`src/rtl/pmem_arbiter.sv`:
```
// pmem_arbiter: shares one line-wide physical-memory port between the
// I-cache (read only) and the D-cache (read/write), one line at a time.
module pmem_arbiter #(
    parameter int ADDR_WIDTH = 32,
    parameter int LINE_WIDTH = 256
) (
    input  logic                  clk,
    input  logic                  rst,

    input  logic [ADDR_WIDTH-1:0] i_pmem_address,
    input  logic                  i_pmem_read,
    output logic [LINE_WIDTH-1:0] i_pmem_rdata,
    output logic                  i_pmem_resp,

    input  logic [ADDR_WIDTH-1:0] d_pmem_address,
    input  logic                  d_pmem_read,
    input  logic                  d_pmem_write,
    input  logic [LINE_WIDTH-1:0] d_pmem_wdata,
    output logic [LINE_WIDTH-1:0] d_pmem_rdata,
    output logic                  d_pmem_resp,

    output logic [ADDR_WIDTH-1:0] pmem_address,
    output logic [LINE_WIDTH-1:0] pmem_wdata,
    output logic                  pmem_read,
    output logic                  pmem_write,
    input  logic [LINE_WIDTH-1:0] pmem_rdata,
    input  logic                  pmem_resp
);

    typedef enum logic [1:0] {
        IDLE    = 2'd0,
        SERVE_I = 2'd1,
        SERVE_D = 2'd2
    } state_t;

    typedef enum logic {
        GRANT_I = 1'b0,
        GRANT_D = 1'b1
    } grant_t;

    state_t state_q;
    state_t state_d;
    grant_t last_grant_q;
    grant_t last_grant_d;

    logic i_req;
    logic d_req;

    assign i_req = i_pmem_read;
    assign d_req = d_pmem_read | d_pmem_write;

    // State and round-robin history; reset forces IDLE at once.
    always_ff @(posedge clk or posedge rst) begin
        if (rst) begin
            state_q      <= IDLE;
            last_grant_q <= GRANT_I;
        end else begin
            state_q      <= state_d;
            last_grant_q <= last_grant_d;
        end
    end

    // Next state: grant in IDLE, hold the grant until the memory responds.
    always_comb begin
        state_d      = state_q;
        last_grant_d = last_grant_q;
        unique case (state_q)
            IDLE: begin
                if (i_req && d_req) begin
                    // Tie goes to whoever was not served last.
                    if (last_grant_q == GRANT_I) state_d = SERVE_D;
                    else                         state_d = SERVE_I;
                end else if (i_req) begin
                    state_d = SERVE_I;
                end else if (d_req) begin
                    state_d = SERVE_D;
                end
            end
            SERVE_I: begin
                if (pmem_resp) begin
                    state_d      = IDLE;
                    last_grant_d = GRANT_I;
                end
            end
            SERVE_D: begin
                if (pmem_resp) begin
                    state_d      = IDLE;
                    last_grant_d = GRANT_D;
                end
            end
            default: begin
                state_d = IDLE;
            end
        endcase
    end

    // Memory-side strobes and per-requester resp, steered by the grant.
    always_comb begin
        pmem_address = '0;
        pmem_wdata   = '0;
        pmem_read    = 1'b0;
        pmem_write   = 1'b0;
        i_pmem_resp  = 1'b0;
        d_pmem_resp  = 1'b0;
        unique case (state_q)
            SERVE_I: begin
                pmem_address = i_pmem_address;
                pmem_read    = i_pmem_read;
                i_pmem_resp  = pmem_resp;
            end
            SERVE_D: begin
                pmem_address = d_pmem_address;
                pmem_wdata   = d_pmem_wdata;
                // A write beats an illegal simultaneous read.
                if (d_pmem_write) begin
                    pmem_write = 1'b1;
                end else begin
                    pmem_read  = d_pmem_read;
                end
                d_pmem_resp  = pmem_resp;
            end
            default: begin
                pmem_address = '0;
            end
        endcase
    end

    // Read data fans out to both caches; only resp qualifies it.
    assign i_pmem_rdata = pmem_rdata;
    assign d_pmem_rdata = pmem_rdata;

endmodule

```
`config.mk`:
```
export PLATFORM = asap7
export DESIGN_NAME = pmem_arbiter
export DESIGN_NICKNAME = d
export VERILOG_FILES = /design/src/rtl/pmem_arbiter.sv
export SDC_FILE = /design/constraint.sdc
export NUM_CORES = 1
export LEC_CHECK = 0
export BUFFER_PORTS_ARGS = -buffer_cell BUFx2_ASAP7_75t_R
export CORE_AREA = 1 1 46.3 46.5
export CORNER = BC
export DETAILED_ROUTE_END_ITERATION = 6
export DIE_AREA = 0 0 47.3 47.5
export RECOVER_POWER = 50
export SYNTH_ARGS = -nofsm -noshare
export SYNTH_HDL_FRONTEND = slang
export SYNTH_SLANG_ARGS = --single-unit
export TNS_END_PERCENT = 50
```
`constraint.sdc`:
```
# times in ps, capacitances in fF
create_clock -name clk -period 120 [get_ports clk]
set_input_delay 12 -clock clk [delete_from_list [all_inputs] [get_ports clk]]
set_output_delay 12 -clock clk [all_outputs]
set_load 5 [all_outputs]
```
==> run summary, run 1 <==
Summing the areas of all fa, ha and maj instances in the mapped netlist gives 0% of the synthesized area. The net count of the finished layout is 1574. The startpoint-to-endpoint class of the critical path was register to output pin. Entering global routing, the biggest net connects 47 pins. The largest fanout on the critical path was 42; the instance count of the mapped netlist was 889. The average wire length per cell after detail routing is 12.2 µm, and the tightest slew margin relative to the limit is 79.9%. The wire length of the first global-routing pass is 19100 µm, and the fraction of the mapped netlist area in compound gates is 7.31%. Leaving out fill and tap cells, the most frequent cell in the layout is BUFx2_ASAP7_75t_R. The share of async-settable or async-resettable flops after synthesis was 100%. The longest clock path from root to sink contains 2 buffers.

TritonCTS built the clock tree. After detailed routing, the total wire length is 17300 µm. Average footprint of a synthesized cell: 0.0843 µm².

In the layout the commonest cells are 435 x BUFx2_ASAP7_75t_R, 247 x AND3x1_ASAP7_75t_R, 170 x BUFx3_ASAP7_75t_R. The time the final worst path needs with I/O delays and setup works out to 212 ps. The run gives 13.0 ps as the worst-case hold slack.

The synthesized design contains 3 register bits. Detailed placement finished with a half-perimeter wire length of 16700 µm. The count of nets left with antenna violations once routing finished came out at 0.

Total number of yosys warnings: 1. The tools report the start of the worst register-to-register path as state_q[1]. Between clock sinks in the finished design, the worst skew comes to 0.496 ps.

The number of antenna diodes in the final layout is 0. For the upper clock frequency limit, the log shows 4720 MHz. In this run the standard cell core region covers 2050 µm². Global-route congestion overflow total: 0. Setup repair after global routing could not meet its margin everywhere. The ratio of routed vias to standard cells is 6.88.

The CTS H-tree depth was 1; the number of port buffers was 617. Summing the sequential cell areas from Yosys gives 1.52% of the chip area. Cells with a size suffix above 1 make up 73.3% of the layout.

The worst register-to-register path ends at state_q[1]. The first TritonRoute pass finished after 4 iterations. The clock latency reported for the late side of the worst-skew pair is 29 ps.

The via count of the first global-routing pass was 8769. The floorplan has 168 rows. The tools report the reg2reg setup slack as -27 ps. The tools report the type of element launching the critical path as a register.

By area, the combinational part of the netlist is dominated by buffers and inverters. In this run the worst hold path is classified as input pin to async pin. The final reports fail on negative setup slack. At the pin with the least slew margin, the transition time is 64.4 ps. The hold violation total from the final report came out at 0.

For this run, the leading register cell type out of synthesis is DFFASRHQNx1_ASAP7_75t_R. Summing all non-filler instances in the final layout gives an area of 103 µm². Across the run, the number of max-cap violations was 0.

The number of vias after detailed routing was 9711. The total power per unit cell area works out to 86700 nW/µm². The run gives 108 ps as the data required time at the worst endpoint. The tools report the number of pins with negative max-slew slack in the final report as 0. The post-synthesis share of cell area spent on and, or, nand and nor gates is 31.2%, and the standard cell area after detailed placement is 92.9 µm². In the routed design, unresolved DRC markers number 0. The congestion estimate from routability-driven global placement came to 0.624. In this run the static leakage power is 69.1 nW. Across the VDD grid, the largest voltage drop is 9790 µV. The run gives 3.65% as the initial standard-cell utilization of the core. The clock net in this run drives a total of 3 sinks.

The worst setup path is captured at an output pin. The vertical die dimension was 47.5 µm. Chip width: 47.3 µm.

The logs give -92.1 ps for the setup slack after layout and 8.76% for the global-route total usage across every layer. 1386 I/O pins were placed. Data arrival time of the critical path: 200 ps. The netlist uses 24 different library cells. The root buffer cell chosen for the clock tree is BUFx16f_ASAP7_75t_R. The detailed router's first-iteration violation count is 153, and the final count of negative-setup-slack endpoints is 295. The tools report the clock buffer count from CTS as 3. The share of the clock period used by the worst path came out at 177%. The number of cells on the worst reg-to-reg path works out to 4. The flow ran to the end, but the final reports show violations. The xor and xnor fraction of the mapped netlist area works out to 0%. Compared with the post-synthesis result, the final layout area differs by 36.8%.

The mapped netlist covers 75.0 µm². The floorplan step defined a die boundary enclosing 2250 µm². Clock-pin slew was measured on the worst setup and hold paths at 5 ps.
[Yosys cell counts, types with 3 or more instances]
master                   count  area share (%)
AND3x1_ASAP7_75t_R         253              30
BUFx3_ASAP7_75t_R           25             2.9
DFFASRHQNx1_ASAP7_75t_R      3             1.5
BUFx2_ASAP7_75t_R          522              51
INVx1_ASAP7_75t_R            3            0.18
BUFx6f_ASAP7_75t_R          24             4.7
AO22x2_ASAP7_75t_R          30             5.8
AND3x2_ASAP7_75t_R           6            0.82
BUFx4f_ASAP7_75t_R           3            0.47
[repair_timing]
action	CTS	global route
gates cloned	2	3
endpoints found under the setup margin	295	295
setup buffers	4	4
gates resized for setup	211	46
hold buffers	2	0
hold endpoints to repair	3	0
pin swaps	10	9
[final cells by class]
class / instances / area [µm²]
inverter: 5 / 0.306
clock buffer: 4 / 1.04
tap: 421 / 12.3
timing repair buffer: 670 / 57.9
sequential: 3 / 1.14
multi-input combinational: 306 / 29.8
tie: 3 / 0.131
fill: 7464 / 1950
[report_power, final]
part,switching (W),internal [W],leakage [nW]
logic,0.00521,0.00331,67.8
registers,0.0000298,0.0000655,0.344
clock network,0.0000408,0.000236,1.02
total,0.00528,0.00361,69.1
[per-layer routing]
layer	global-route usage, %	wire [µm]
M7	0.118	30
M6	1.49	318
M5	14.4	4840
M4	15.0	5330
M3	7.94	3590
M2	8.57	3160
[worst max-delay path: stages, from the launching register on]
cell and delay [ps]:
DFFASRHQNx1_ASAP7_75t_R 49, BUFx6f_ASAP7_75t_R 20, BUFx12f_ASAP7_75t_R 22, AND3x2_ASAP7_75t_R 30
BUFx3_ASAP7_75t_R 18
[sequential cells by signal, indices dropped and copies added (netlist names)]
| register | flops |
|---|---|
| last_grant_q | 1 |
| state_q | 2 |
[worst max path at each step]
stage	startpoint	slack [ps]	to
floorplan	state_q[1]	-21	pmem_wdata[100]
global placement	state_q[1]	-69	pmem_wdata[105]
detailed placement	state_q[1]	-70	pmem_wdata[115]
CTS	state_q[1]	-100	pmem_wdata[166]
global route	state_q[1]	-102	pmem_wdata[109]
finish	state_q[0]	-92	pmem_wdata[145]
[metrics by stage]
step	std cells	TNS (ps)	setup WS, ps	power (W)	utilization, %
2_1_floorplan	891	-5527	-21.0	0.00581	-
3_3_place_gp	1393	-17385	-69.3	0.00792	4.53
3_5_place_dp	1393	-17413	-70.3	0.00789	4.53
4_1_cts	1405	-27315	-99.6	0.00879	4.84
5_1_grt	1412	-27830	-102	0.00933	5.00
6_report	1412	-24833	-92.1	0.00890	5.00
[logic make-up after synthesis]
logic type,after synthesis
simple gates,265
other cells,1
flops,3
buf+inv,581
compound gates,39
Note: power is estimated with default switching activity, not from simulation.
==> run 2: changes to the inputs <==
--- a/config.mk
+++ b/config.mk
@@ -10,6 +10,7 @@
 export CORNER = BC
 export DETAILED_ROUTE_END_ITERATION = 6
 export DIE_AREA = 0 0 47.3 47.5
+export PLACE_DENSITY = 0.37
 export RECOVER_POWER = 50
 export SYNTH_ARGS = -nofsm -noshare
 export SYNTH_HDL_FRONTEND = slang
==> run 2 against run 1 <==
Against the previous run:
- the flow still finishes with violations (negative setup slack)
- power shrank 2.6%
- combinational power shrank 2.6%
- wire length shrank 7.7%
- via count shrank 3.3%
- worst setup slack gained 6.2 ps
- core utilization shrank 0.077 points
- critical path depth grew 2
- count of clock-buffer cells in the layout is the same
- largest power group unchanged
==> run summary, run 2 (synthesis results as in run 1) <==
The run finished, with violations left. The checks that failed: negative setup slack. The floorplan step set the die width to 47.3 µm. The run gives 0.623 as the global placement routability congestion. Of the available clock period, the critical path in the final layout requires 172%. The data arrival time of the critical path was 194 ps. The die covers 2250 µm². The clock net in this run drives a total of 3 sinks. For this run, the top clock speed supported by timing is 4860 MHz.

Setup violations remaining at the end of the flow were counted as 295. The routed layout has 9393 vias. The run gives 17800 µm as the wire length of the first global-routing pass. In this run, placement finished with an instance count of 1395.

The library cell used most frequently in the layout, excluding fill and tap cells, is BUFx2_ASAP7_75t_R. In this run the power density over the cells is 85800 nW/µm². After floorplanning, the core was divided into 168 placement rows. Counting along the longest clock path gives a buffer depth of 2. Once the floorplan was initialized, standard cells occupied 3.65% of the core. Before antenna repair, the detailed router went through 4 iterations. Of all nets on the critical path, the largest fanout is 12. Startpoint-to-endpoint class of the critical path: register to output pin. The run gives 8.09% as the global-route total usage across every layer.

In the final layout, the share of cells above drive strength 1 is 73.1%. Once layout is complete, the utilization of the core stands at 4.92%. In this run the worst setup path begins at state_q[1]. In the routed design, unresolved DRC markers number 0. VDD sags by at most 11500 µV. For the pin with the worst max-slew slack, the measured transition is 77.3 ps.

The library cells used most frequently in the layout, excluding fill and tap cells, are 498 x BUFx2_ASAP7_75t_R, 248 x AND3x1_ASAP7_75t_R, 107 x BUFx3_ASAP7_75t_R. After routing the design area is 101 µm². After detailed routing, the average wire length per cell comes to 11.3 µm.

The global-route congestion overflow total was 0; the area of the core was 2050 µm². The number of cells on the worst reg-to-reg path is 5. Count of antenna-violating nets left after detailed routing: 0. The start of the worst register-to-register path was state_q[0]. The endpoint identified for the worst register-to-register timing path is state_q[0].

The tools report the number of antenna cells inserted as 0. The clock buffer count from CTS came out at 3. TritonCTS built the clock tree. The clock-pin slew on the worst setup and hold paths was 5 ps; the tightest slew margin relative to the limit was 75.9%. At the placement stage, the worst setup path has a slack of -70.7 ps. The type of element launching the critical path is a register.

Clock skew on the completed layout was measured at 1.08 ps. The via count of the first global-routing pass was 8825; the cell leakage power was 66.6 nW. The flip-flop count of the largest register after layout was 2.

The pin count of the biggest net entering global routing is 37, and the number of nets in the layout is 1573. The CTS H-tree depth came out at 1. In the routed layout, each cell is associated on average with a via count of 6.66. Counting I/O delays and the setup requirement, the final critical path takes 206 ps. The floorplan step set the die height to 47.5 µm. The largest registers in the layout are state_q (2), last_grant_q (1). 1386 I/O pins were placed. Wires add up to 15900 µm. The run gives -85.9 ps as the setup slack after layout. The endpoint class of the critical path is an output pin.

Once layout is complete, the cells apart from fillers number 1411. For the standard cell area after detailed placement, the log shows 92.8 µm². The run gives 15400 µm as the detailed placer's ending HPWL. Ranked by flip-flop count, first place goes to state_q.

The detailed router finished its first iteration with 276 violations. The data required time at the worst endpoint was 108 ps. Relative to the synthesized area, the layout overhead comes to 34.7%.

Input and output buffers added on the ports amount to 617. The max-cap check violation count came out at 0. The tools report the number of pins with negative max-slew slack in the final report as 0. The reg2reg setup slack was -26 ps. The min-delay analysis places its worst path in the category input pin to async pin.

The run gives 28 ps as the clock latency reported for the late side of the worst-skew pair. Setup repair after global routing could not meet its margin everywhere. The tools report the buffer cell driving the clock tree root as BUFx16f_ASAP7_75t_R.

Hold violation total from the final report: 0.
-- run 2: cell types whose count changed in the layout (fill, tap and decap cells not counted), moves of 2 or more --
cell | before | now
BUFx2_ASAP7_75t_R | 435 | 498
BUFx3_ASAP7_75t_R | 170 | 107
BUFx4f_ASAP7_75t_R | 3 | 6
BUFx6f_ASAP7_75t_R | 48 | 46
-- run 2: worst max-delay path by stage --
stage,endpoint,slack [ps]
after floorplan,pmem_wdata[100],-21
after global placement,pmem_wdata[87],-69
after detailed placement,pmem_wdata[76],-71
after CTS,pmem_address[30],-90
after global routing,pmem_wdata[48],-97
final,pmem_wdata[117],-86
-- run 2: worst max-delay path: stages (launching register included) --
cell and delay (ps):
DFFASRHQNx1_ASAP7_75t_R 40, BUFx6f_ASAP7_75t_R 19, INVx8_ASAP7_75t_R 7, BUFx12f_ASAP7_75t_R 16
BUFx12f_ASAP7_75t_R 21, AND3x1_ASAP7_75t_R 21, BUFx3_ASAP7_75t_R 19
-- run 2: area by class of cell --
type	count	area, µm²
timing repair inverter	1	0.0875
timing repair buffer	670	56.6
clock buffer	4	1.04
tie	3	0.131
sequential	3	1.14
fill	7518	1950
multi-input combinational	304	29.4
tap	421	12.3
inverter	5	0.335
-- run 2: what timing repair did --
item	in CTS	in global routing
setup buffers	6	0
resized for setup	164	42
gates cloned	3	1
endpoints found under the setup margin	295	295
hold buffers	2	0
hold endpoints to repair	3	0
pin swaps	3	22
-- run 2: per-stage QoR --
step | power (W) | setup TNS, ps | hold WS (ps)
global placement | 0.00787 | -17743 | 20.5
global route | 0.00915 | -25694 | 13.7
detailed placement | 0.00783 | -17910 | 20.3
finish | 0.00867 | -22777 | 12.0
floorplan | 0.00581 | -5527 | 2.72
CTS | 0.00880 | -24233 | 8.89
-- run 2: metal layers --
metal  routed length, µm  share of wire, %  global-route usage, %  vias up
M6                   203               1.3                  0.984       28
M7                    36              0.23                  0.159        -
M3                  3430                22                   7.56     1185
M5                  4200                26                   12.5      201
M2                  3390                21                   9.16     4205
M4                  4690                29                   13.2     1156
M1                     -                 -                      -     2618
-- run 2: report_power, final --
group / total, W / internal [W] / switching [W] / leakage [nW]
sequential: 0.0000869 / 0.0000655 / 0.0000214 / 0.344
combinational: 0.00830 / 0.00319 / 0.00511 / 65.2
clock: 0.000278 / 0.000237 / 0.0000416 / 1.02
total: 0.00867 / 0.00349 / 0.00518 / 66.6
==> run 3: changes to the inputs <==
--- a/config.mk
+++ b/config.mk
@@ -6,11 +6,11 @@
 export NUM_CORES = 1
 export LEC_CHECK = 0
 export BUFFER_PORTS_ARGS = -buffer_cell BUFx2_ASAP7_75t_R
-export CORE_AREA = 1 1 46.3 46.5
+export CORE_AREA = 1 1 46.2 46.4
 export CORNER = BC
 export DETAILED_ROUTE_END_ITERATION = 6
-export DIE_AREA = 0 0 47.3 47.5
-export PLACE_DENSITY = 0.37
+export DIE_AREA = 0 0 47.2 47.4
+export PLACE_DENSITY = 0.36
 export RECOVER_POWER = 50
 export SYNTH_ARGS = -nofsm -noshare
 export SYNTH_HDL_FRONTEND = slang
==> constraint.sdc (replaced) <==
# times in ps, capacitances in fF
create_clock -name clk -period 210 [get_ports clk]
set_input_delay 21 -clock clk [delete_from_list [all_inputs] [get_ports clk]]
set_output_delay 21 -clock clk [all_outputs]
set_load 5 [all_outputs]
==> run 3 against run 2 <==
Against the previous run:
- the flow still finishes with violations (negative setup slack)
- register-to-register slack better by 84 ps
- cell area is 3.2% higher
- combinational power is 41% lower
- critical path depth is 1 lower
- non-clock buffer count down 9
- wire length decreased by 0.48%
- global-route usage is essentially flat
- sequential share of layout area about the same
- hold slack got worse by 4.3 ps
- clock power is 42% lower
- clock skew decreased by 0.29 ps
- via count decreased by 0.80%
==> run summary, run 3 (synthesis results as in run 1) <==
The run finished, with violations left. The final reports fail on negative setup slack. Global-route total usage across every layer: 8.07%. Cell occurring most often along the worst timing path: BUFx6f_ASAP7_75t_R. Once the floorplan was initialized, standard cells occupied 3.68% of the core. At the placement stage, the worst setup path has a slack of 8.32 ps.

TritonCTS created 3 clock buffers. The tree is rooted in a BUFx16f_ASAP7_75t_R. The startpoint identified for the worst register-to-register timing path is state_q[1]. The worst register-to-register path ends at last_grant_q. The logs give 1 for the CTS H-tree depth and 189 ps for the data required time at the worst endpoint. Final cell utilization of the core: 5.12%. The tools report the endpoint class of the critical path as an output pin. The reg2reg setup slack came out at 57 ps.

At the end of routability-driven placement, the weighted congestion stood at 0.638. The die is 47.4 µm tall. In the final design database the tool counted 1563 nets. The signal on the critical path passes through BUFx6f -> BUFx12f -> BUFx6f -> AND3x1 -> BUFx3. The hold violation total from the final report came out at 0. After routing the design area is 104 µm². The largest individual stage delay along the critical path comes from the cell DFFASRHQNx1_ASAP7_75t_R. The actual slew at the worst max-slew pin works out to 75.9 ps.

STA classifies the critical path startpoint as a register. Together, buffers and inverters on the worst path number 4. The total overflow left after global routing is 0.

The filler cells instantiated in the layout total 7444. After floorplanning, the core was sized to cover 2040 µm². The detailed placer's ending HPWL was 15300 µm; the standard cell area after detailed placement was 92.9 µm².

The detail route stage leaves a number of antenna-violating nets equal to 0. The kind of cell with the highest combined delay along the critical path is buffers and inverters. In this run the static leakage power is 71.7 nW.

The data arrival time of the critical path was 199 ps. For the clock latency reported for the late side of the worst-skew pair, the log shows 28 ps. The final critical path takes up 105% of the cycle. Row generation in the floorplan step produced 167 rows. The die is 47.2 µm wide.

Static timing analysis puts the maximum clock frequency at 4540 MHz. 0 antenna diodes ended up in the layout. Max-cap violations in this run came to 0. For the final routed database, the setup TNS stands at -1061 ps. The tools report the final count of negative-setup-slack endpoints as 244. The tools report the number of search-and-repair iterations in the first detailed-routing pass as 4. The register with the most flip-flops was state_q. The area growth from synthesis to layout is 39.1%. The library cells used most frequently in the layout, excluding fill and tap cells, are 466 x BUFx2_ASAP7_75t_R, 248 x AND3x1_ASAP7_75t_R, 107 x BUFx6f_ASAP7_75t_R. After detailed routing, the average wire length per cell comes to 11.4 µm. The run gives 8744 as the via count of the first global-routing pass. The detailed router's first-iteration violation count was 166; the share of cells above drive strength 1 was 73.0%. Clock tree synthesis found a total of 3 sinks. The delay contributed by the slowest stage of the critical path was 43 ps. TritonCTS built the clock tree.

The routed design has 15900 µm of wire. The logs give 5220 µV for the maximum vdd ir drop and 41 for the pin count of the biggest net entering global routing. The tools report the die area as 2240 µm².

The routed layout has 9318 vias. The number of port buffers was 617; the number of cells on the worst reg-to-reg path was 5. The remaining routing DRC violations was 0. The flip-flop count of the largest register after layout is 2. The clock tree buffer depth is 2.

The startpoint-to-endpoint class of the critical path is register to output pin. The logs give 1386 for the I/O pin total and 7.73 ps for the worst-case hold slack. Measured against its own limit, the worst slew margin works out to 76.3%. In the final layout, the registers with the most flip-flops are state_q (2), last_grant_q (1).

After clock tree synthesis, the clock-pin slew on the worst setup and hold paths is 5 ps. The run gives 0 as the number of pins with negative max-slew slack in the final report. The most common cell after layout, fill and taps aside was BUFx2_ASAP7_75t_R. The largest fanout on the critical path came out at 24. Wire length of the first global-routing pass: 17800 µm. Setup repair after global routing could not meet its margin everywhere.

Across the routed clock network, the largest skew measured is 0.786 ps. Total power per unit cell area: 49100 nW/µm². The path class of the tightest hold or removal check is input pin to async pin. The tools report the setup slack after layout as -10.1 ps. The ratio of routed vias to standard cells was 6.67. The worst path needs 220 ps of the cycle, external delays included.
[run 3: per-layer routing]
layer	part of all wire [%]	routed length, µm	GRT usage (%)
M6	1.7	269	1.24
M4	30	4690	13.3
M3	22	3430	7.54
M5	27	4270	12.8
M2	20	3190	8.65
M7	0.14	23	0.0931
[run 3: stage by stage]
step | instances | total power, W
finish | 1398 | 0.00512
global route | 1398 | 0.00539
CTS | 1393 | 0.00518
detailed placement | 1386 | 0.00451
global placement | 1386 | 0.00453
floorplan | 891 | 0.00331
[run 3: worst reg2reg max path, stage delays in order, from the launching register on]
cell,delay [ps]
DFFASRHQNx1_ASAP7_75t_R,53
INVx6_ASAP7_75t_R,18
BUFx3_ASAP7_75t_R,23
BUFx6f_ASAP7_75t_R,21
NAND2x1_ASAP7_75t_R,12
AOI22x1_ASAP7_75t_R,11
[run 3: where the power goes]
part | switching [W] | leakage, nW | internal, W | total, W
clock network | 0.0000248 | 1.02 | 0.000135 | 0.000160
registers | 0.0000147 | 0.344 | 0.0000374 | 0.0000522
logic | 0.00294 | 70.4 | 0.00197 | 0.00491
total | 0.00298 | 71.7 | 0.00215 | 0.00512
[run 3: worst max path at each step]
stage / end / cells after the start / from / slack (ps)
2_1_floorplan: pmem_wdata[145] / 5 / state_q[1] / 60
3_3_place_gp: pmem_wdata[124] / 5 / state_q[0] / 9
3_5_place_dp: pmem_wdata[119] / 5 / state_q[0] / 8
4_1_cts: pmem_wdata[111] / 5 / state_q[1] / -14
5_1_grt: pmem_wdata[119] / 5 / state_q[1] / -22
6_report: pmem_wdata[126] / 5 / state_q[0] / -10
[run 3: what timing repair did]
item                       CTS  global route
hold endpoints to repair     3             0
hold buffers                 1             0
setup buffers                2             2
pin swaps                   24             3
resized for setup          271            21
setup endpoints to repair  269           279
gates cloned                 0             3
[run 3: area by class of cell]
type,count,area (µm²),area share (%)
repair buffers,661,60.0,57.5
tie cells,3,0.131,0.126
flip-flops and latches,3,1.14,1.09
well taps,418,12.2,11.7
clock buffers,4,1.04,0.993
inverters,5,0.306,0.294
multi-input cells,304,29.5,28.3
